[src/rtl/mem_access_unit_pkg.sv]
// Shared pipeline definitions: writeback-select encodings and the MEM-stage FSM states.
package mem_access_unit_pkg;

    localparam logic [1:0] WSEL_WD  = 2'd0;
    localparam logic [1:0] WSEL_RAM = 2'd1;
    localparam logic [1:0] WSEL_ALU = 2'd2;

    typedef enum logic {
        S_IDLE = 1'b0,
        S_WAIT = 1'b1
    } state_t;

endpackage

[src/rtl/mem_access_unit.sv]
// MEM stage: turns EX/MEM memory controls into req/ack bus transactions,
// stalls upstream while waiting, and drives the MEM/WB register fields.
module mem_access_unit
    import mem_access_unit_pkg::*;
#(
    parameter int DATA_W   = 32,
    parameter int MAX_WAIT = 16
) (
    input  logic              clk,
    input  logic              rst_n,
    input  logic [DATA_W-1:0] pc_i,
    input  logic              have_inst_i,
    input  logic [1:0]        rf_wsel_i,
    input  logic              rf_we_i,
    input  logic              ram_we_i,
    input  logic [DATA_W-1:0] alu_c_i,
    input  logic [DATA_W-1:0] wdin_i,
    input  logic [4:0]        wR_i,
    input  logic [DATA_W-1:0] wD_i,
    output logic              stall_o,
    output logic              bus_req,
    output logic              bus_we,
    output logic [DATA_W-1:0] bus_addr,
    output logic [DATA_W-1:0] bus_wdata,
    input  logic              bus_ack,
    input  logic [DATA_W-1:0] bus_rdata,
    output logic              bus_err_o,
    output logic [DATA_W-1:0] pc_o,
    output logic              have_inst_o,
    output logic              rf_we_o,
    output logic [4:0]        wR_o,
    output logic [DATA_W-1:0] wD_o
);

    localparam int              CNT_W    = $clog2(MAX_WAIT);
    localparam logic [CNT_W-1:0] CNT_LAST = CNT_W'(MAX_WAIT - 1);

    state_t           r_state;
    state_t           w_next_state;
    logic [CNT_W-1:0] r_wait_cnt;
    logic             w_mem_op;
    logic             w_timeout;

    assign w_mem_op  = have_inst_i & (ram_we_i | (rf_wsel_i == WSEL_RAM));
    assign w_timeout = (r_state == S_WAIT) && !bus_ack && (r_wait_cnt == CNT_LAST);

    // NOTE: every signal driven here gets a default first so no path leaves it unassigned (no latch).
    always_comb begin
        w_next_state = r_state;
        stall_o      = 1'b0;
        case (r_state)
            S_IDLE: begin
                if (w_mem_op) begin
                    stall_o      = 1'b1;
                    w_next_state = S_WAIT;
                end
            end
            S_WAIT: begin
                if (bus_ack || w_timeout) begin
                    w_next_state = S_IDLE;
                end else begin
                    stall_o = 1'b1;
                end
            end
            default: w_next_state = S_IDLE;
        endcase
    end

    // NOTE: state is updated with non-blocking assignments so all flops sample pre-edge values.
    always_ff @(posedge clk or negedge rst_n) begin
        if (!rst_n) begin
            r_state <= S_IDLE;
        end else begin
            r_state <= w_next_state;
        end
    end

    always_ff @(posedge clk or negedge rst_n) begin
        if (!rst_n) begin
            r_wait_cnt  <= '0;
            bus_req     <= 1'b0;
            bus_we      <= 1'b0;
            bus_addr    <= '0;
            bus_wdata   <= '0;
            bus_err_o   <= 1'b0;
            pc_o        <= '0;
            have_inst_o <= 1'b0;
            rf_we_o     <= 1'b0;
            wR_o        <= '0;
            wD_o        <= '0;
        end else begin
            pc_o      <= pc_i;
            wR_o      <= wR_i;
            wD_o      <= wD_i;
            bus_err_o <= 1'b0;
            case (r_state)
                S_IDLE: begin
                    if (w_mem_op) begin
                        bus_req     <= 1'b1;
                        bus_we      <= ram_we_i;
                        bus_addr    <= alu_c_i;
                        bus_wdata   <= wdin_i;
                        r_wait_cnt  <= '0;
                        have_inst_o <= 1'b0;
                        rf_we_o     <= 1'b0;
                    end else begin
                        have_inst_o <= have_inst_i;
                        rf_we_o     <= rf_we_i & have_inst_i;
                    end
                end
                S_WAIT: begin
                    if (bus_ack) begin
                        // Ack beats timeout when both land on the last wait cycle.
                        bus_req     <= 1'b0;
                        have_inst_o <= have_inst_i;
                        rf_we_o     <= rf_we_i;
                        if (rf_wsel_i == WSEL_RAM) begin
                            wD_o <= bus_rdata;
                        end
                    end else if (w_timeout) begin
                        bus_req     <= 1'b0;
                        bus_err_o   <= 1'b1;
                        have_inst_o <= have_inst_i;
                        rf_we_o     <= 1'b0;
                    end else begin
                        r_wait_cnt  <= r_wait_cnt + 1'b1;
                        have_inst_o <= 1'b0;
                        rf_we_o     <= 1'b0;
                    end
                end
                default: begin
                    bus_req     <= 1'b0;
                    have_inst_o <= 1'b0;
                    rf_we_o     <= 1'b0;
                end
            endcase
        end
    end

endmodule

[config.mk]
export PLATFORM = ihp-sg13g2
export DESIGN_NAME = mem_access_unit
export DESIGN_NICKNAME = d
export VERILOG_FILES = /design/src/rtl/mem_access_unit_pkg.sv /design/src/rtl/mem_access_unit.sv
export SDC_FILE = /design/constraint.sdc
export NUM_CORES = 1
export LEC_CHECK = 0
export BUFFER_PORTS_ARGS = -buffer_cell sg13g2_buf_1
export CAP_MARGIN = 20
export CORE_ASPECT_RATIO = 0.75
export CORE_MARGIN = 20
export CORE_UTILIZATION = 45
export CTS_CLUSTER_SIZE = 5
export DETAILED_ROUTE_END_ITERATION = 10
export GPL_ROUTABILITY_DRIVEN = 0
export PLACE_DENSITY = 0.86
export SKIP_CTS_REPAIR_TIMING = 1
export SLEW_MARGIN = 20
export SYNTH_ARGS = -nofsm -noshare
export SYNTH_HDL_FRONTEND = slang
export SYNTH_SLANG_ARGS = --single-unit
[constraint.sdc]
create_clock -name clk -period 1.1 [get_ports clk]
set_input_delay 0.165 -clock clk [delete_from_list [all_inputs] [get_ports clk]]
set_output_delay 0.165 -clock clk [all_outputs]
set_load 0.01 [all_outputs]
==> impl_metrics.json, run 1 <==
{
  "status": "finished with violations",
  "violations": "negative hold slack, max-fanout violations, negative setup slack",
  "setup_slack_ns": -0.0822,
  "finClkSkew_ns": 0.00920,
  "track_usage_pct": 9.41,
  "layout_min_cycle_time_ns": 1.18,
  "r2r-start": "r_state",
  "r2r_end": "bus_addr[9]",
  "end_kind": "primary output",
  "r2r_setup_slack_ns": 0.02,
  "drive_above_1_share_pct": 16.5,
  "wl_per_cell_um": 38.4,
  "p_leak_nw": 453,
  "areaGrowthSynthToFinish_pct": 70.6,
  "cp_cell_sequence": "buf_8 -> nor2b_2 -> o21ai_1 -> nand2_1 -> buf_2",
  "synth_seq_cells": 143,
  "start_util_pct": 46.8,
  "diodes": 0,
  "htreeDepth": 5,
  "hold_path_depth": 2,
  "num_vias": 4849,
  "rsz0062_at_grt": "yes",
  "clock.fmax_mhz": 846,
  "coreArea_sq_um": 20100,
  "yosys.area.top_type_share_pct": 74.3,
  "ir_worst_vdd_mv": 11.8,
  "power.density_nw_per_um2": 1030,
  "drt-metal2-wl_um": 18100,
  "wl_um": 32800,
  "layout_common_cells": "buf_1 (336), dlygate4sd3_1 (143), dfrbpq_1 (140), mux2_2 (50), mux2_1 (47)",
  "yosysUniqueCellTypes": 16,
  "worstPathRequired_ns": 0.94,
  "worstRegToRegCells": 6,
  "grt_overflow": 0,
  "clk_path_buf_depth": 3,
  "dpl.hpwl_um": 20400,
  "crit_buf_inv": 2,
  "finalSetupViolations": 1,
  "dpl_cell_area_sq_um": 12100,
  "synth_area_sq_um": 9430,
  "hold_end": "bus_addr[27]",
  "drv_fanout": 1,
  "antenna_found_initial": 0,
  "place_ws_ns": -0.0259,
  "ys_seq_area_share_pct": 74.3,
  "rows": 32,
  "worst-path-max-fanout": 4,
  "netlist_top_cells_area": "dfrbpq_1 (74%), mux2_2 (11%), mux2_1 (9.0%), buf_8 (3.0%), o21ai_1 (0.67%)",
  "ant_nets": 0,
  "final_common_cell": "buf_1",
  "finalNetCount": 1013,
  "synth_fp_nets": 458,
  "drv_slew": 0,
  "grt_max_degree": 17,
  "min_from": "alu_c_i[27]",
  "hold_path_class": "input port to register",
  "hold_slack_ns": -0.00447,
  "syn_area_per_cell_sq_um": 33.1,
  "yosys.area.top_type": "dfrbpq_1",
  "die_y_um": 165,
  "yosysWarnings": 1,
  "power_mw": 16.5,
  "drv_cap": 0,
  "hold_viol": 2,
  "synth_cells": 285,
  "worstMarginPinSlew_ns": 0.265,
  "drc": 0,
  "cts_root_buf": "buf_8",
  "die_area_sq_um": 34200,
  "tap_cells": 0,
  "cts_tree": "built",
  "pin_count": 312,
  "cp.arrival_ns": 1.02,
  "critPathTopFamily": "flip-flops",
  "start_kind": "register",
  "metal3_length_um": 12900,
  "clkLatencyLatePin_ns": 0.37,
  "grt_pass1_wl_um": 34700,
  "grt_pass1_vias": 4124,
  "cts_buffers": 49,
  "clk_pin_slew_ns": 0.03,
  "die_w_um": 207,
  "drt-initial-drc-count": 367,
  "crit_slowest_cell": "dfrbpq_2",
  "fin_crit_sh_pct": 107,
  "portBuffers": 311,
  "vias_per_cell": 5.68,
  "cpPeakStageDelay_ns": 0.20,
  "dr_wl_metal4_um": 1830,
  "stdcell_area_sq_um": 16100,
  "worstSetupPathType": "register to primary output",
  "drtPass1Iterations": 4,
  "clock_sinks": 143,
  "slew_headroom_pct": 89.4
}
==> stage by stage <==
step	std cells	hold WS, ns	utilization, %	setup TNS [ns]
after floorplan	285	0.197	-	0
after global placement	637	0.250	59.8	0
after detailed placement	638	0.249	59.9	-0.227
after CTS	702	-0.141	67.7	-0.299
after global routing	853	-0.0108	79.8	-0.521
final	853	-0.00447	79.8	-0.0822
==> area by class of cell <==
cell class                      instances  area (sq um)
Sequential cell                       143          7010
Timing Repair Buffer                  516          5340
Fill cell                             614          4060
Multi-Input combinational cell        125          2120
Clock buffer                           49          1500
Clock inverter                         15          81.6
Inverter                                5          27.2
==> state kept, by name (all words and copies together) (netlist names), 4 cells and up <==
register / cells
wD_o: 32
wR_o: 5
bus_addr: 32
bus_wdata: 32
pc_o: 32
r_wait_cnt: 4
==> Yosys cell counts, drive strengths merged <==
cell type	instances
nor2b	4
a22oi	3
nand2	4
buf	12
inv	5
o21ai	7
and3	2
nor3	2
nor2	1
nand2b	1
dfrbpq	143
and2	2
a21o	1
mux2	97
nand3	1
==> routing by layer <==
| layer | up-vias | share of wire, % | GRT usage [%] |
|---|---|---|---|
| Metal1 | 2240 | - | - |
| Metal2 | 2412 | 55 | 23.5 |
| Metal3 | 197 | 39 | 15.0 |
| Metal4 | 0 | 5.6 | 0.161 |
| Metal5 | - | 0 | 0 |
==> power breakdown <==
| part | total [mW] | switching, mW | internal (mW) |
|---|---|---|---|
| clock network | 6.30 | 1.95 | 4.35 |
| logic | 2.04 | 0.882 | 1.16 |
| registers | 8.16 | 0.280 | 7.88 |
| total | 16.5 | 3.11 | 13.4 |
==> worst max-delay path by stage <==
stage,from,endpoint,slack [ns],cells after the start
after detailed placement,rf_wsel_i[0],bus_wdata[7],-0.03,6
after CTS,r_state,stall_o,-0.30,5
after global placement,rf_wsel_i[0],bus_wdata[9],0.01,6
final,r_state,stall_o,-0.08,5
after floorplan,rf_wsel_i[0],wD_o[0],0.23,5
after global routing,r_state,stall_o,-0.15,5
==> cell families (layout without fill, tap and decap cells) <==
logic type / count (synthesis) / in the layout / share of synthesized area, %
multiplexers: 97 / 97 / 19.6
AO/OA/AOI/OAI: 11 / 11 / 1.15
flip-flops: 143 / 143 / 74.3
AND/OR/NAND/NOR: 17 / 17 / 1.62
buffers and inverters: 17 / 585 / 3.29
Power figures use the tool's default switching activity.
==> run 2, diff against run 1 <==
HOLD_SLACK_MARGIN = 0.08   (was not set)
==> run 2 against run 1 <==
Against the previous run:
- the run still ends with negative hold slack, max-fanout violations, negative setup slack unresolved
- clock power is essentially flat
- final area is the same
- critical path type unchanged
- combinational power is essentially flat
- critical endpoint unchanged
==> impl_metrics.json, run 2 (synthesis gave the netlist of run 1 again) <==
{
  "hold_path_class": "input port to register",
  "worstPathRequired_ns": 0.94,
  "power_mw": 16.5,
  "portBuffers": 311,
  "worstSetupPathType": "register to primary output",
  "drv_fanout": 1,
  "drt-metal2-wl_um": 17600,
  "antenna_found_initial": 0,
  "p_sw_share_pct": 18.8,
  "power.density_nw_per_um2": 1020,
  "coreArea_sq_um": 20100,
  "drive_above_1_share_pct": 16.5,
  "p_int_mw": 13.4,
  "end_kind": "primary output",
  "dpl.hpwl_um": 20400,
  "clkLatencyLatePin_ns": 0.37,
  "layout_min_cycle_time_ns": 1.18,
  "tap_cells": 0,
  "finalNetCount": 1013,
  "clk_pin_slew_ns": 0.03,
  "slew_headroom_pct": 89.4,
  "fin_crit_sh_pct": 107,
  "grt_pass1_wl_um": 34700,
  "stdcell_area_sq_um": 16100,
  "final_common_cell": "buf_1",
  "drt-initial-drc-count": 333,
  "cp.arrival_ns": 1.01,
  "areaGrowthSynthToFinish_pct": 70.6,
  "rows": 32,
  "cts_tree": "built",
  "hold_viol": 2,
  "violations": "negative hold slack, max-fanout violations, negative setup slack",
  "clock.fmax_mhz": 849,
  "status": "finished with violations",
  "drv_cap": 0,
  "dpl_cell_area_sq_um": 12100,
  "layout_common_cells": "buf_1 (336), dlygate4sd3_1 (143), dfrbpq_1 (140), mux2_2 (50), mux2_1 (47)",
  "r2r_end": "bus_addr[9]",
  "clk_path_buf_depth": 3,
  "finClkSkew_ns": 0.00933,
  "place_ws_ns": -0.0259,
  "die_area_sq_um": 34200,
  "htreeDepth": 5,
  "grt_max_degree": 17,
  "hold_slack_ns": -0.0135,
  "ant_nets": 0,
  "fill_cells": 623,
  "rsz0062_at_grt": "yes",
  "dr_wl_metal4_um": 1690,
  "drtPass1Iterations": 4,
  "p_leak_nw": 450,
  "grt_overflow": 0,
  "metal3_length_um": 12900,
  "clkPwrFrac_pct": 38.2,
  "worstRegToRegCells": 6,
  "p_seq_share_pct": 49.5,
  "diodes": 0,
  "wl_per_cell_um": 37.8,
  "vias_per_cell": 5.59,
  "num_vias": 4770,
  "worst-path-max-fanout": 4,
  "wl_um": 32200,
  "start_kind": "register",
  "cts_root_buf": "buf_8",
  "critPathLaunch": "r_state",
  "r2r_setup_slack_ns": 0.04,
  "die_w_um": 207,
  "track_usage_pct": 9.41,
  "pin_count": 312,
  "clock_sinks": 143,
  "grt_pass1_vias": 4124,
  "cts_buffers": 49,
  "finalSetupViolations": 1,
  "ir_worst_vdd_mv": 13.6,
  "drv_slew": 0,
  "r2r-start": "r_state",
  "fin_util_pct": 79.8,
  "drc": 0,
  "worstMarginPinSlew_ns": 0.267,
  "setup_slack_ns": -0.0784,
  "combPwrFrac_pct": 12.3,
  "die_y_um": 165,
  "start_util_pct": 46.8,
  "endpoint": "stall_o",
  "switchingPower_mw": 3.09
}
==> run 2: cell counts in the layout (fill, tap and decap cells not counted) <==
Identical to the previous run, type by type.
==> run 2: power groups by stage <==
stage | sequential (mW) | clock (mW) | combinational, mW
6_report | 8.16 | 6.30 | 2.03
5_1_grt | 8.21 | 6.54 | 2.16
4_1_cts | 8.13 | 6.23 | 1.64
3_5_place_dp | 8.16 | 0 | 1.63
3_3_place_gp | 8.14 | 0 | 1.56
2_1_floorplan | 8.27 | 0 | 0.634
==> run 2: stage by stage <==
| step | TNS [ns] | instances |
|---|---|---|
| after floorplan | 0 | 285 |
| after global placement | 0 | 637 |
| after detailed placement | -0.227 | 638 |
| after CTS | -0.299 | 702 |
| after global routing | -0.294 | 853 |
| final | -0.0784 | 853 |
==> run 2: how the worst min path moves through the flow <==
stage	startpoint	to	slack (ns)	depth (start not counted)
floorplan	pc_i[0]	pc_o[0]	0.20	0
global placement	wR_i[4]	wR_o[4]	0.25	1
detailed placement	pc_i[27]	pc_o[27]	0.25	1
CTS	pc_i[27]	pc_o[27]	-0.14	1
global route	wD_i[0]	wD_o[0]	-0.03	2
finish	wD_i[14]	wD_o[14]	-0.01	2
==> run 2: worst max-delay path, stage by stage (launching register included) <==
cell and delay [ns]:
dfrbpq_2 0.20, buf_8 0.08, nor2b_2 0.11, o21ai_1 0.10, nand2_1 0.07, buf_2 0.10
==> run 2: cell type report <==
type / count / area, sq um / share of cell area (%)
sequential: 143 / 7010 / 43.6
timing repair buffer: 516 / 5340 / 33.2
multi-input combinational: 125 / 2120 / 13.2
clock buffer: 49 / 1500 / 9.35
clock inverter: 15 / 81.6 / 0.508
inverter: 5 / 27.2 / 0.169
==> run 2: metal layers <==
layer   vias to the layer above  track usage (%)  share of wire, %
Metal1                     2238                -                 -
Metal2                     2364             23.5                55
Metal3                      168             15.0                40
Metal4                        0            0.161               5.2
Metal5                        -                0                 0
==> run 3, diff against run 2 <==
CORE_MARGIN = 25   (was 20)
HOLD_SLACK_MARGIN = not set   (was 0.08)
PLACE_DENSITY = not set   (was 0.86)
PLACE_DENSITY_LB_ADDON = 0.15   (was not set)
==> run 3 against run 2 <==
Against the previous run:
- the run ends with max-fanout violations, negative setup slack unresolved
- critical path depth unchanged
- die area increased by 11%
- wire length decreased by 1.6%
- via count decreased by 4.2%
- global-route usage decreased by 0.74 points
- flip-flop and latch count unchanged
- register-to-register slack got worse by 0.02 ns
- sequential power about the same
- clock power about the same
- total power decreased by 0.48%
- setup slack got worse by 0.0021 ns
- first-iteration DRC count decreased by 32%
- critical path type unchanged
==> impl_metrics.json, run 3 (synthesis gave the netlist of run 1 again) <==
{
  "vias_per_cell": 5.40,
  "p_leak_nw": 448,
  "hold_path_class": "input port to register",
  "drv_slew": 0,
  "dpl.hpwl_um": 20800,
  "worst-path-max-fanout": 5,
  "layout_min_cycle_time_ns": 1.18,
  "end_kind": "primary output",
  "ir_worst_vdd_mv": 15.8,
  "fin_tns_setup_ns": -0.0804,
  "worstPathRequired_ns": 0.94,
  "areaGrowthSynthToFinish_pct": 70.2,
  "layout_common_cells": "buf_1 (336), dfrbpq_1 (142), dlygate4sd3_1 (142), mux2_2 (50), buf_8 (49)",
  "die_w_um": 217,
  "coreArea_sq_um": 20100,
  "clock.fmax_mhz": 847,
  "switchingPower_mw": 3.03,
  "drv_fanout": 1,
  "power_mw": 16.4,
  "worstMarginPinSlew_ns": 0.234,
  "clk_pin_slew_ns": 0.03,
  "worstSetupPathType": "register to primary output",
  "hold_slack_ns": 0.0000938,
  "multi_input_area_sq_um": 2120,
  "clkPwrFrac_pct": 38.2,
  "finalSetupViolations": 1,
  "wl_per_cell_um": 37.4,
  "cts_root_buf": "buf_8",
  "seqCellArea_sq_um": 7010,
  "htreeDepth": 5,
  "start_kind": "register",
  "drt-initial-drc-count": 228,
  "drc": 0,
  "cp.arrival_ns": 1.02,
  "setup_slack_ns": -0.0804,
  "tap_cells": 0,
  "diodes": 0,
  "antenna_found_initial": 0,
  "p_int_mw": 13.4,
  "grt_max_degree": 17,
  "cts_tree": "built",
  "drtPass1Iterations": 4,
  "clkLatencyLatePin_ns": 0.37,
  "drv_cap": 0,
  "wl_um": 31700,
  "rows": 32,
  "drive_above_1_share_pct": 15.8,
  "pin_count": 312,
  "p_seq_share_pct": 49.6,
  "p_sw_share_pct": 18.5,
  "rsz0062_at_grt": "yes",
  "power.density_nw_per_um2": 1020,
  "r2r_setup_slack_ns": 0.02,
  "slew_headroom_pct": 90.7,
  "portBuffers": 311,
  "grt_overflow": 0,
  "track_usage_pct": 8.67,
  "start_util_pct": 46.8,
  "num_vias": 4569,
  "clock_sinks": 143,
  "finalNetCount": 1006,
  "die_y_um": 175,
  "ant_nets": 0,
  "fin_util_pct": 79.6,
  "fin_crit_sh_pct": 107,
  "die_area_sq_um": 38100,
  "combPwrFrac_pct": 12.2,
  "status": "finished with violations",
  "fill_cells": 654,
  "clk_path_buf_depth": 3,
  "grt_pass1_wl_um": 35800,
  "finClkSkew_ns": 0.0134,
  "final_common_cell": "buf_1",
  "cts_buffers": 49,
  "violations": "max-fanout violations, negative setup slack",
  "grt_pass1_vias": 4182,
  "hold_viol": 0
}
[run 3: cell count changes in the layout (fill, tap and decap cells not counted), moves of 2 or more]
cell / change
buf_2: -9
buf_8: +5
dfrbpq_1: +2
dfrbpq_2: -2
[run 3: worst max-delay path, cell delays in order (launching register included)]
cell	delay (ns)
dfrbpq_2	0.21
nor2b_2	0.04
o21ai_1	0.08
buf_4	0.16
nand2_2	0.08
buf_8	0.10
[run 3: power groups by stage]
stage | clock (mW) | sequential, mW | combinational [mW]
after floorplan | 0 | 8.27 | 0.634
after global placement | 0 | 8.13 | 1.60
after detailed placement | 0 | 8.15 | 1.61
after CTS | 6.24 | 8.11 | 1.63
after global routing | 6.57 | 8.19 | 2.15
final | 6.27 | 8.14 | 2.00
[run 3: final timing paths]
check                                end     start  depth (start not counted)
min                             wD_o[27]  wD_i[27]                          2
min in group asynchronous       wD_o[19]     rst_n                          1
max in group asynchronous  bus_wdata[24]     rst_n                          3
max                              stall_o   r_state                          5
min reg2reg                      bus_req   bus_req                          2
max reg2reg                 bus_wdata[7]   r_state                          6
[run 3: routing by layer]
metal	vias to the layer above	track usage [%]	wire length, um
Metal2	2263	20.4	17700
Metal4	0	0.0920	576
Metal1	2231	-	-
Metal3	75	14.8	13400
Metal5	-	0	0
[run 3: layout make-up]
class                           instances  share of cell area, %
Clock buffer                           49                   9.37
Timing Repair Buffer                  509                   33.1
Sequential cell                       143                   43.7
Multi-Input combinational cell        125                   13.2
Inverter                                5                  0.170
Clock inverter                         15                  0.509
[run 3: through the flow]
stage                     cells  area, sq um  setup slack [ns]
after floorplan             285         9430             0.227
after global placement      633        12000           -0.0531
after detailed placement    633        12000           -0.0972
after CTS                   697        13600            -0.273
after global routing        846        16000            -0.178
final                       846        16000           -0.0804
